File: src/rtl/chip8_mem_arbiter.sv
// Shares the single CHIP-8 byte memory port between the ROM loader, processor and sprite engine.
// Define CHIP8_ARB_RR_EN for processor/sprite round-robin; the loader always keeps top priority.
module chip8_mem_arbiter #(
    parameter int READ_LATENCY = 2,
    parameter int ADDR_W       = 12,
    parameter int DATA_W       = 8
) (
    input  logic              clk_in,
    input  logic              rst_n_in,
    input  logic              ld_req_in,
    input  logic [ADDR_W-1:0] ld_addr_in,
    input  logic [DATA_W-1:0] ld_wdata_in,
    output logic              ld_gnt_out,
    input  logic              pr_req_in,
    input  logic              pr_we_in,
    input  logic [ADDR_W-1:0] pr_addr_in,
    input  logic [DATA_W-1:0] pr_wdata_in,
    output logic              pr_gnt_out,
    output logic              pr_rvalid_out,
    output logic [DATA_W-1:0] pr_rdata_out,
    input  logic              sp_req_in,
    input  logic [ADDR_W-1:0] sp_addr_in,
    output logic              sp_gnt_out,
    output logic              sp_rvalid_out,
    output logic [DATA_W-1:0] sp_rdata_out,
    output logic              mem_en_out,
    output logic              mem_we_out,
    output logic [ADDR_W-1:0] mem_addr_out,
    output logic [DATA_W-1:0] mem_wdata_out,
    input  logic [DATA_W-1:0] mem_rdata_in
);
    localparam logic [1:0] ID_LD = 2'd0;
    localparam logic [1:0] ID_PR = 2'd1;
    localparam logic [1:0] ID_SP = 2'd2;

    logic              ld_win, pr_win, sp_win, low_ok, prefer_sp;
    logic              iss_vld;
    logic [1:0]        iss_id;
    logic              vld_p [READ_LATENCY];
    logic [1:0]        id_p  [READ_LATENCY];
    logic              pr_hit, sp_hit;
    logic [DATA_W-1:0] pr_hold, sp_hold;

`ifdef CHIP8_ARB_RR_EN
    // Points at the requester that lost the last PR/SP grant; reset favours PR.
    logic rr_sp;

    always_ff @(posedge clk_in or negedge rst_n_in) begin
        if (!rst_n_in) begin
            rr_sp <= 1'b0;
        end else if (pr_win) begin
            rr_sp <= 1'b1;
        end else if (sp_win) begin
            rr_sp <= 1'b0;
        end
    end

    assign prefer_sp = rr_sp;
`else
    assign prefer_sp = 1'b0;
`endif

    always_comb begin
        low_ok = rst_n_in && !ld_req_in;
        ld_win = rst_n_in && ld_req_in;
        pr_win = low_ok && pr_req_in && !(sp_req_in && prefer_sp);
        sp_win = low_ok && sp_req_in && (!pr_req_in || prefer_sp);
    end

    assign ld_gnt_out = ld_win;
    assign pr_gnt_out = pr_win;
    assign sp_gnt_out = sp_win;

    always_comb begin
        mem_en_out    = ld_win || pr_win || sp_win;
        mem_we_out    = ld_win || (pr_win && pr_we_in);
        mem_addr_out  = '0;
        mem_wdata_out = '0;
        if (ld_win) begin
            mem_addr_out  = ld_addr_in;
            mem_wdata_out = ld_wdata_in;
        end else if (pr_win) begin
            mem_addr_out  = pr_addr_in;
            mem_wdata_out = pr_we_in ? pr_wdata_in : '0;
        end else if (sp_win) begin
            mem_addr_out  = sp_addr_in;
        end
        iss_vld = (pr_win && !pr_we_in) || sp_win;
        iss_id  = sp_win ? ID_SP : ID_PR;
    end

    // Issue stage -> read-return tag pipe; writes enter as bubbles
    always_ff @(posedge clk_in or negedge rst_n_in) begin
        if (!rst_n_in) begin
            for (int s = 0; s < READ_LATENCY; s++) begin
                vld_p[s] <= 1'b0;
                id_p[s]  <= ID_LD;
            end
        end else begin
            vld_p[0] <= iss_vld;
            id_p[0]  <= iss_id;
            for (int s = 1; s < READ_LATENCY; s++) begin
                vld_p[s] <= vld_p[s-1];
                id_p[s]  <= id_p[s-1];
            end
        end
    end

    // Pipe tail lines up with BRAM data; the byte is shown on the pulse and held afterwards
    assign pr_hit = vld_p[READ_LATENCY-1] && (id_p[READ_LATENCY-1] == ID_PR);
    assign sp_hit = vld_p[READ_LATENCY-1] && (id_p[READ_LATENCY-1] == ID_SP);

    always_ff @(posedge clk_in or negedge rst_n_in) begin
        if (!rst_n_in) begin
            pr_hold <= '0;
            sp_hold <= '0;
        end else begin
            if (pr_hit) pr_hold <= mem_rdata_in;
            if (sp_hit) sp_hold <= mem_rdata_in;
        end
    end

    assign pr_rvalid_out = pr_hit;
    assign sp_rvalid_out = sp_hit;
    assign pr_rdata_out  = pr_hit ? mem_rdata_in : pr_hold;
    assign sp_rdata_out  = sp_hit ? mem_rdata_in : sp_hold;

endmodule

File: config.mk
export PLATFORM = ihp-sg13g2
export DESIGN_NAME = chip8_mem_arbiter
export DESIGN_NICKNAME = d
export VERILOG_FILES = /design/src/rtl/chip8_mem_arbiter.sv
export SDC_FILE = /design/constraint.sdc
export NUM_CORES = 1
export LEC_CHECK = 0
export BUFFER_PORTS_ARGS = -buffer_cell sg13g2_buf_1
export CAP_MARGIN = 20
export CORE_MARGIN = 30
export CORE_UTILIZATION = 44
export CTS_CLUSTER_SIZE = 7
export DETAILED_ROUTE_END_ITERATION = 10
export GPL_TIMING_DRIVEN = 0
export PLACE_DENSITY = 0.93
export SLEW_MARGIN = 20
export SYNTH_ARGS = -nofsm -noshare
export SYNTH_HDL_FRONTEND = slang
export SYNTH_SLANG_ARGS = --single-unit
File: constraint.sdc
create_clock -name clk_in -period 2.21 [get_ports clk_in]
set_clock_uncertainty 0.2 [all_clocks]
set_input_delay 0.442 -clock clk_in [delete_from_list [all_inputs] [get_ports clk_in]]
set_output_delay 0.442 -clock clk_in [all_outputs]
set_load 0.01 [all_outputs]
* Word-level counts from Yosys, hierarchy flattened
Index checks and enable logic that the tools add are counted.
** Storage, ports and cells
- Flip-flop bits (word level) :: 22
- Latch bits :: 0
- Memory bits (writable) :: 0
- ROM bits :: 0
- Bits of input ports :: 66
- Logic and storage cells :: 33
- Memories :: 0
** Cells by class
- Add/subtract/negate cells :: 0
- Multiply operators :: 0
- Div/mod/pow operators :: 0
- Magnitude comparators :: 0
- Equal/unequal tests :: 2
- Shifts and indexed selects :: 0
- Muxes and demuxes :: 9
- Bitwise gates (word level) :: 0
- Reduce and logical (&&, ||, !) cells :: 16
** Operators with widths (number)
- $mux W8 :: 5
- $mux W12 :: 3
- $logic_and A1 B1 Y1 :: 9
- $logic_or A1 B1 Y1 :: 4
- $logic_not A1 Y1 :: 3
- $eq A2 B1 Y1 const B :: 1
- $eq A2 B2 Y1 const B :: 1
- $mux W2 :: 1

* Longest topological paths before layout
Gate-level depths: netlist of run 1.
- Depth in word-level cells :: 7
- Gate-level depth with buffers :: 5
- Mapped depth without buffers :: 3

* Least setup slack after synthesis of run 1
Ideal clock, no wire load.
- Kind :: in2out
- Start :: input rst_n_in
- End :: output mem_wdata_out[0]
- Data arrival time :: 927 ps
- Setup slack :: 641 ps
- Stages :: 4
- Path buffers :: 1
- Cell sequence :: nor2b_2 nand3_1 buf_2 o21ai_1
** Between the ends
- Cells in the longest elaborated chain, start to end :: 4
- Elaborated cells on any way between the ends :: 5
- Classes of those cells :: mux: 2; reduce/logical: 3
** RTL lines
- start, declared :: RTL line 9 : input logic rst_n_in,
- $logic_and A1 B1 Y1 :: RTL line 64 : low_ok = rst_n_in && !ld_req_in;
- $logic_and A1 B1 Y1 :: RTL line 66 : pr_win = low_ok && pr_req_in && !(sp_req_in && prefer_sp);
- $mux W8 :: RTL line 82 : end else if (pr_win) begin
- $mux W8 * :: RTL line 79 : if (ld_win) begin
- end, declared :: RTL line 29 : output logic [DATA_W-1:0] mem_wdata_out,
Every way passes the cells marked *; elsewhere a longest branch is shown, timed or not.

* Worst setup path in the final report of run 1
- Start :: input rst_n_in
- End :: output mem_addr_out[8]
** Between the ends
- Cells in the longest elaborated chain, start to end :: 6
- Elaborated cells on any way between the ends :: 8
- Classes of those cells :: mux: 3; reduce/logical: 5
** RTL lines
- $logic_and A1 B1 Y1 :: RTL line 64
- $logic_and A1 B1 Y1 (2 in series) :: RTL line 67 : sp_win = low_ok && sp_req_in && (!pr_req_in || prefer_sp);
- $mux W12 :: RTL line 85 : end else if (sp_win) begin
- $mux W12 :: RTL line 82
- $mux W12 * :: RTL line 79
- end, declared :: RTL line 28 : output logic [ADDR_W-1:0] mem_addr_out,
Marks and branches as above.

==> metrics.cfg, run 1 <==
[status]
status=complete, no violations

[synth]
synth_area_sq_um=2199
synthCells=137
synth_warnings=1
ys_seq_elements=22
synth_top_area_share=0.4902
yosysSeqAreaShare=0.4902
avgSynthCellArea_sq_um=16.05
yosysTopAreaCell=dfrbpq_1
synth_nets=203
yosys.cell_types.count=19
synth_area_leaders=dfrbpq_1 (49%), mux2_1 (13%), o21ai_1 (8.3%), and2_1 (6.2%), a22oi_1 (5.9%)

[global_routing]
grt.total_usage=0.06098
grt.overflow.total=0
antenna_found_initial=0
grt_max_degree=9
first_global_vias=1319
grt_pass1_wl_mm=11.02

[drt]
dr.pass1.iters=4
routedWlPerCell_um=28.50
vias_per_cell=5.026
drt_iter0_drc=104
via_count=1347
wl_mm=7.638
final_antenna_net_count=0
drc=0

[sta]
max_slew_margin=0.9066
maxSlewViolCount=0
post-route-min-period_ns=2.049
setup_viol=0
finalHoldViolCount=0
timing.hold.ws_ns=0.1207
timing.final.crit_share=0.9270
fmax_mhz=488.1
worstMarginPinSlew_ns=0.2342
rsz0062_at_grt=false
drv_fanout=0

[critical_path]
cpMaxStageDelayCell=nor2b_2
cp_cell_sequence=buf_2, buf_8, nor2b_2, nand2_2, buf_4, buf_1, o21ai_1, buf_1
worstPathArrival_ns=1.41
critPathMaxFanout=8
cp-end-kind=output port
crit_type=in -> out
path_buf_inv=5
crit_required_ns=1.57
cp_top_family=buffers and inverters
max_stage_delay_ns=0.15
start_kind=input pin
crit_top_cell=buf_1

[clock_network]
cts_buffer_depth=2
clkSinkCount=22
cts_tree=done
h-tree-depth=2
clk_latency_ns=0.19
root_buffer=buf_4
clk_pin_slew_ns=0.04
cts_made_buffers=5

[min_path]
min_path_type=reg -> reg

[floorplan]
initial_core_util=0.4612
core_area_sq_um=4768
ios=109
dieArea_sq_um=17080
num_rows=18
tap_cells=0
die_w_um=130.7
dieHeight_um=130.7

[final_layout]
final_common_cell=buf_1
num-fill-cells=248
final_cell_mix=buf_1 (123), inv_1 (25), dfrbpq_1 (22)
regArea_sq_um=1078
final_core_util=0.6769
multi_input_area_sq_um=907.2
nets=334
syn2layout_area_growth_pct=46.78
diodes=0
drive_gt1_frac=0.05597

[place]
hpwlAfterDp_mm=6.750
gp_congestion=0.6120
port_buffers=107

[run]
drv_cap=0

[power]
ir_worst_vdd_v=0.001149
powerDensity_nw_per_um2=287.6
p_leak_uw=0.1151

[sequential cells by signal, summed over array words and instances (netlist names)]
name and count:
id_p 4, pr_hold 8, vld_p 2, sp_hold 8
[cells in the mapped netlist]
master / number
buf_4: 1
a22oi_1: 12
dfrbpq_1: 22
nor2b_1: 2
buf_1: 4
nand3b_1: 2
a21oi_1: 1
inv_1: 23
nor3_1: 1
nand2b_1: 1
buf_2: 5
mux2_1: 16
o21ai_1: 20
nor2b_2: 1
and2_1: 15
nor2_1: 1
nand2_1: 8
nand3_1: 1
nand2_2: 1
[report_power, final]
group | internal [uW] | switching, uW
registers | 578 | 7.35
clock network | 86.0 | 86.3
logic | 80.6 | 89.7
[path summary, 6_finish.rpt]
kind                                   endpoint  depth (start not counted)  slack [ns]  startpoint
worst min register to register       pr_hold[6]                          1        0.12  pr_hold[6]
worst max-delay path            mem_addr_out[8]                          8        0.16    rst_n_in
min in group asynchronous            sp_hold[7]                          1        0.27    rst_n_in
worst max register to register       sp_hold[1]                          4        1.10     id_p[0]
max in group asynchronous               id_p[3]                          2        1.28    rst_n_in
worst min-delay path                 pr_hold[6]                          1        0.12  pr_hold[6]
[logic make-up after synthesis]
family          synth area share
mux                       0.1320
flops                     0.4902
compound gates            0.1459
buf+inv                  0.09738
simple gates              0.1345
[layer usage]
layer	wire length, um	global-route usage	vias to the layer above
Metal2	3660	0.1432	584
Metal3	3821	0.1047	34
Metal1	-	-	727
Metal4	153	0	2
Metal5	2	0	-
[final cells by class]
type                       instances  area share
clock inverter                     2    0.003373
timing repair buffer             124      0.2929
multi-input combinational         82      0.2811
inverter                          23     0.03879
sequential                        22      0.3339
buffer                            10     0.02754
clock buffer                       5     0.02248
[what timing repair did]
action / in CTS / in global routing
resized for setup: 3 / 1
pin swaps: 0 / 0
setup endpoints to repair: 19 / 17
hold endpoints to repair: 3 / 0
hold buffers: 3 / 0
setup buffers: 2 / 0
[worst reg2reg max path, stage delays in order, from the launching register on]
cell,delay (ns)
dfrbpq_1,0.18
nand3b_1,0.07
buf_1,0.09
buf_1,0.22
mux2_1,0.24
[per-stage QoR]
step,total power (uW),cell area (sq um),setup WS [ns],TNS (ns),cells
final,928.2,3228,0.1613,0,268
after global routing,965.9,3228,0.04239,0,268
after CTS,935.3,3233,0.02566,0,269
after detailed placement,759.8,3070,-0.1583,-2.123,257
after global placement,748.3,2976,-0.1210,-2.029,244
after floorplan,668.1,2199,0.6412,0,137
(Power assumes the default switching activity.)
==> run 2: changes to the inputs <==
CORE_UTILIZATION = 45   (was 44)
CTS_BUF_LIST = sg13g2_buf_4   (was unset)
PLACE_DENSITY = 0.95   (was 0.93)
==> metrics.cfg, run 2 (same netlist as run 1, synthesis figures left out) <==
[power]
p_leak_uw=0.1151
powerDensity_nw_per_um2=287.7
total_power_uw=921.4
ir_worst_vdd_v=0.0006375

[critical_path]
worstPathArrival_ns=1.45
crit_required_ns=1.57
cp-end-kind=output port
critPathMaxFanout=8
crit_type=in -> out
start_kind=input pin

[final_layout]
final_core_util=0.6762
top_regs=pr_hold x8, sp_hold x8, id_p x4
drive_gt1_frac=0.04869
final_common_cell=buf_1
syn2layout_area_growth_pct=45.63
final_cell_mix=buf_1 (124), inv_1 (25), dfrbpq_1 (22)
diodes=0
nets=333

[sta]
maxSlewViolCount=0
finalHoldViolCount=0
rsz0062_at_grt=false
max_slew_margin=0.9099
timing.final.crit_share=0.9466
setup_viol=0
worstMarginPinSlew_ns=0.2259
drv_fanout=0
post-route-min-period_ns=2.092
fmax_mhz=478.0

[drt]
highest_layer=Metal4
dr.pass1.iters=4
routedWlPerCell_um=27.65
via_count=1278
wl_metal4_um=44
wl_mm=7.383
wl_metal3_mm=3.459
metal2_length_mm=3.880
drc=0
drt_iter0_drc=41
vias_per_cell=4.787
final_antenna_net_count=0

[clock_network]
clk_pin_slew_ns=0.04
root_buffer=buf_4
clkSinkCount=22
cts_tree=done
clk_latency_ns=0.19
h-tree-depth=2
cts_buffer_depth=2
cts_resized=0
cts_made_buffers=5

[global_routing]
grt.total_usage=0.05822
antenna_found_initial=0
first_global_vias=1328
grt.overflow.total=0
grt_max_degree=9
grt_pass1_wl_mm=10.55

[floorplan]
num_rows=18
dieArea_sq_um=16880
tap_cells=0
core_area_sq_um=4736
die_w_um=129.9
dieHeight_um=129.9
ios=109
initial_core_util=0.4644

[place]
hpwlAfterDp_mm=6.696
port_buffers=107
gp_congestion=0.6071

[min_path]
min_path_type=reg -> reg

[status]
status=complete, no violations

[run]
drv_cap=0

[run 2: changes by cell type in the layout (fill, tap and decap cells not counted)]
cell,before,now
buf_2,6,5
buf_8,1,0
buf_1,123,124
[run 2: final timing paths]
| path | slack (ns) | endpoint | from | cells past startpoint |
|---|---|---|---|---|
| min | 0.12 | sp_hold[7] | sp_hold[7] | 1 |
| min in group asynchronous | 0.37 | sp_hold[7] | rst_n_in | 2 |
| max | 0.12 | mem_addr_out[9] | rst_n_in | 8 |
| max in group asynchronous | 1.17 | sp_hold[1] | rst_n_in | 3 |
| min reg2reg | 0.12 | sp_hold[7] | sp_hold[7] | 1 |
| max reg2reg | 1.09 | sp_hold[4] | id_p[0] | 4 |
[run 2: area by class of cell]
type	count	area (sq um)
fill	241	1533
timing repair buffer	123	919.9
inverter	23	125.2
buffer	10	88.91
clock inverter	2	10.89
clock buffer	5	72.58
multi-input combinational	82	907.2
sequential	22	1078
[run 2: routing by layer]
metal,track usage,up-vias
Metal4,0,0
Metal5,0,-
Metal1,-,726
Metal3,0.1004,10
Metal2,0.1362,542
[run 2: repair_timing]
item | CTS | global route
setup buffers | 0 | 0
endpoints found under the hold margin | 3 | 0
hold buffers | 3 | 0
[run 2: worst max-delay path, cell delays in order]
cell and delay (ns):
buf_1 0.08, buf_1 0.12, nor2b_2 0.21, nand2_2 0.12
buf_4 0.11, buf_1 0.14, o21ai_1 0.12, buf_1 0.12
[run 2: through the flow]
step / TNS, ns / std cells / area, sq um / hold WS [ns] / setup slack (ns)
2_1_floorplan: 0 / 137 / 2199 / -0.01642 / 0.6412
3_3_place_gp: -1.761 / 244 / 2976 / -0.01575 / -0.1048
3_5_place_dp: 0 / 257 / 3070 / -0.01578 / 0.1198
4_1_cts: 0 / 267 / 3202 / 0.1259 / 0.1091
5_1_grt: 0 / 267 / 3202 / 0.1343 / 0.004676
6_report: 0 / 267 / 3202 / 0.1234 / 0.1180
[run 2: where the power goes]
part	switching, uW	internal, uW	total [uW]
sequential	7.73	578	586
combinational	88.3	78.7	167
clock	82.5	85.9	168
total	179	743	921
==> run 3: changes to the inputs <==
CORE_ASPECT_RATIO = 0.9   (was unset)
SLEW_MARGIN = 10   (was 20)
==> metrics.cfg, run 3 (same netlist as run 1, synthesis figures left out) <==
[critical_path]
start_kind=input pin
cp_cell_sequence=buf_1, buf_8, nor2b_2, nand2_2, buf_4, buf_1, o21ai_1, buf_1
worstPathArrival_ns=1.43
critPathMaxFanout=8
crit_required_ns=1.57
crit_top_cell=buf_1
worst_r2r_startpoint=id_p[1]
crit_type=in -> out
startpoint=rst_n_in
max_stage_delay_ns=0.14
cp-end-kind=output port
cpMaxStageDelayCell=nor2b_2

[floorplan]
core_area_sq_um=4719
dieHeight_um=126.3
die_w_um=133.7
tap_cells=0
num_rows=17
initial_core_util=0.4660
dieArea_sq_um=16890
ios=109

[sta]
worstMarginPinSlew_ns=0.2300
fmax_mhz=483.2
drv_fanout=0
rsz0062_at_grt=false
maxSlewViolCount=0
finalHoldViolCount=0
fin_tns_setup_ns=0
post-route-min-period_ns=2.069
setup_viol=0
max_slew_margin=0.9083
timing.final.crit_share=0.9364

[global_routing]
grt_max_degree=9
grt.total_usage=0.06044
first_global_vias=1389
grt.overflow.total=0
grt_pass1_wl_mm=10.74
antenna_found_initial=0

[clock_network]
cts_tree=done
cts_buffer_depth=2
cts_made_buffers=5
root_buffer=buf_4
h-tree-depth=2
clk_pin_slew_ns=0.04
clkSinkCount=22
clk_latency_ns=0.18

[run]
drv_cap=0

[drt]
drt_iter0_drc=100
final_antenna_net_count=0
drc=0
dr.pass1.iters=4
via_count=1317
wl_mm=7.512
routedWlPerCell_um=28.24
vias_per_cell=4.951

[power]
intPower_uw=743.7
total_power_uw=922.4
p_sw_uw=178.6
power.share.sequential=0.635
powerDensity_nw_per_um2=287.9
power.share.switching=0.1936
p_leak_uw=0.1165
clkPwrFrac=0.180
share_comb_of_total_power=0.185
ir_worst_vdd_v=0.001888

[place]
gp_congestion=0.6277
port_buffers=107
hpwlAfterDp_mm=6.842

[final_layout]
nets=332
top_regs=pr_hold x8, sp_hold x8, id_p x4
syn2layout_area_growth_pct=45.71
diodes=0
num-fill-cells=233
multi_input_area_sq_um=907.2
drive_gt1_frac=0.05639
final_core_util=0.6790
final_cell_mix=buf_1 (122), inv_1 (25), dfrbpq_1 (22)
regArea_sq_um=1078
final_common_cell=buf_1

[min_path]
min_path_type=reg -> reg
hp-start=vld_p[1]

[status]
status=complete, no violations

## run 3: worst paths after layout
check / endpoint / slack, ns / depth (start not counted)
setup / recovery: mem_addr_out[4] / 0.14 / 8
hold / removal: vld_p[0] / 0.0007 / 0
setup reg to reg: pr_hold[1] / 1.09 / 4
hold reg to reg: vld_p[0] / 0.0007 / 0
max in group asynchronous: sp_hold[0] / 1.22 / 2
min in group asynchronous: sp_hold[6] / 0.32 / 1
## run 3: repair_timing
item,4_1_cts,5_1_grt
hold endpoints to repair,2,0
setup buffers,1,0
endpoints found under the setup margin,18,16
resized for setup,1,3
hold buffers,2,0
## run 3: area by class of cell
cell class,instances,share of cell area
clock buffer,5,0.02265
inverter,23,0.03907
timing repair buffer,122,0.2877
sequential,22,0.3364
buffer,10,0.02775
clock inverter,2,0.003398
multi-input combinational,82,0.2831
## run 3: power by group through the flow
stage / Sequential [uW] / Clock, uW / Combinational [uW]
after floorplan: 589 / 0 / 79.3
after global placement: 590 / 0 / 159
after detailed placement: 591 / 0 / 168
after CTS: 586 / 168 / 171
after global routing: 587 / 184 / 188
final: 586 / 166 / 170
## run 3: routing by layer
layer   vias up  routed length (um)  global-route usage
Metal5        -                   0                   0
Metal4        0                  95                   0
Metal3       20                4067              0.1152
Metal2      569                3350              0.1273
Metal1      728                   -                   -
## run 3: metrics by stage
| step | instances | setup slack (ns) | hold slack (ns) | area, sq um |
|---|---|---|---|---|
| 6_report | 266 | 0.1406 | 0.0006787 | 3204 |
| 2_1_floorplan | 137 | 0.6412 | -0.01642 | 2199 |
| 3_3_place_gp | 244 | -0.1166 | -0.01603 | 2976 |
| 3_5_place_dp | 257 | -0.1092 | -0.01578 | 3070 |
| 4_1_cts | 267 | 0.01690 | 0.001020 | 3195 |
| 5_1_grt | 266 | 0.02450 | 0.004106 | 3204 |
## run 3: worst max-delay path: cells and delay by family
family,cells,cell delay [ns]
AND/OR/NAND/NOR,2,0.25
buffers and inverters,5,0.63
AO/OA/AOI/OAI,1,0.11
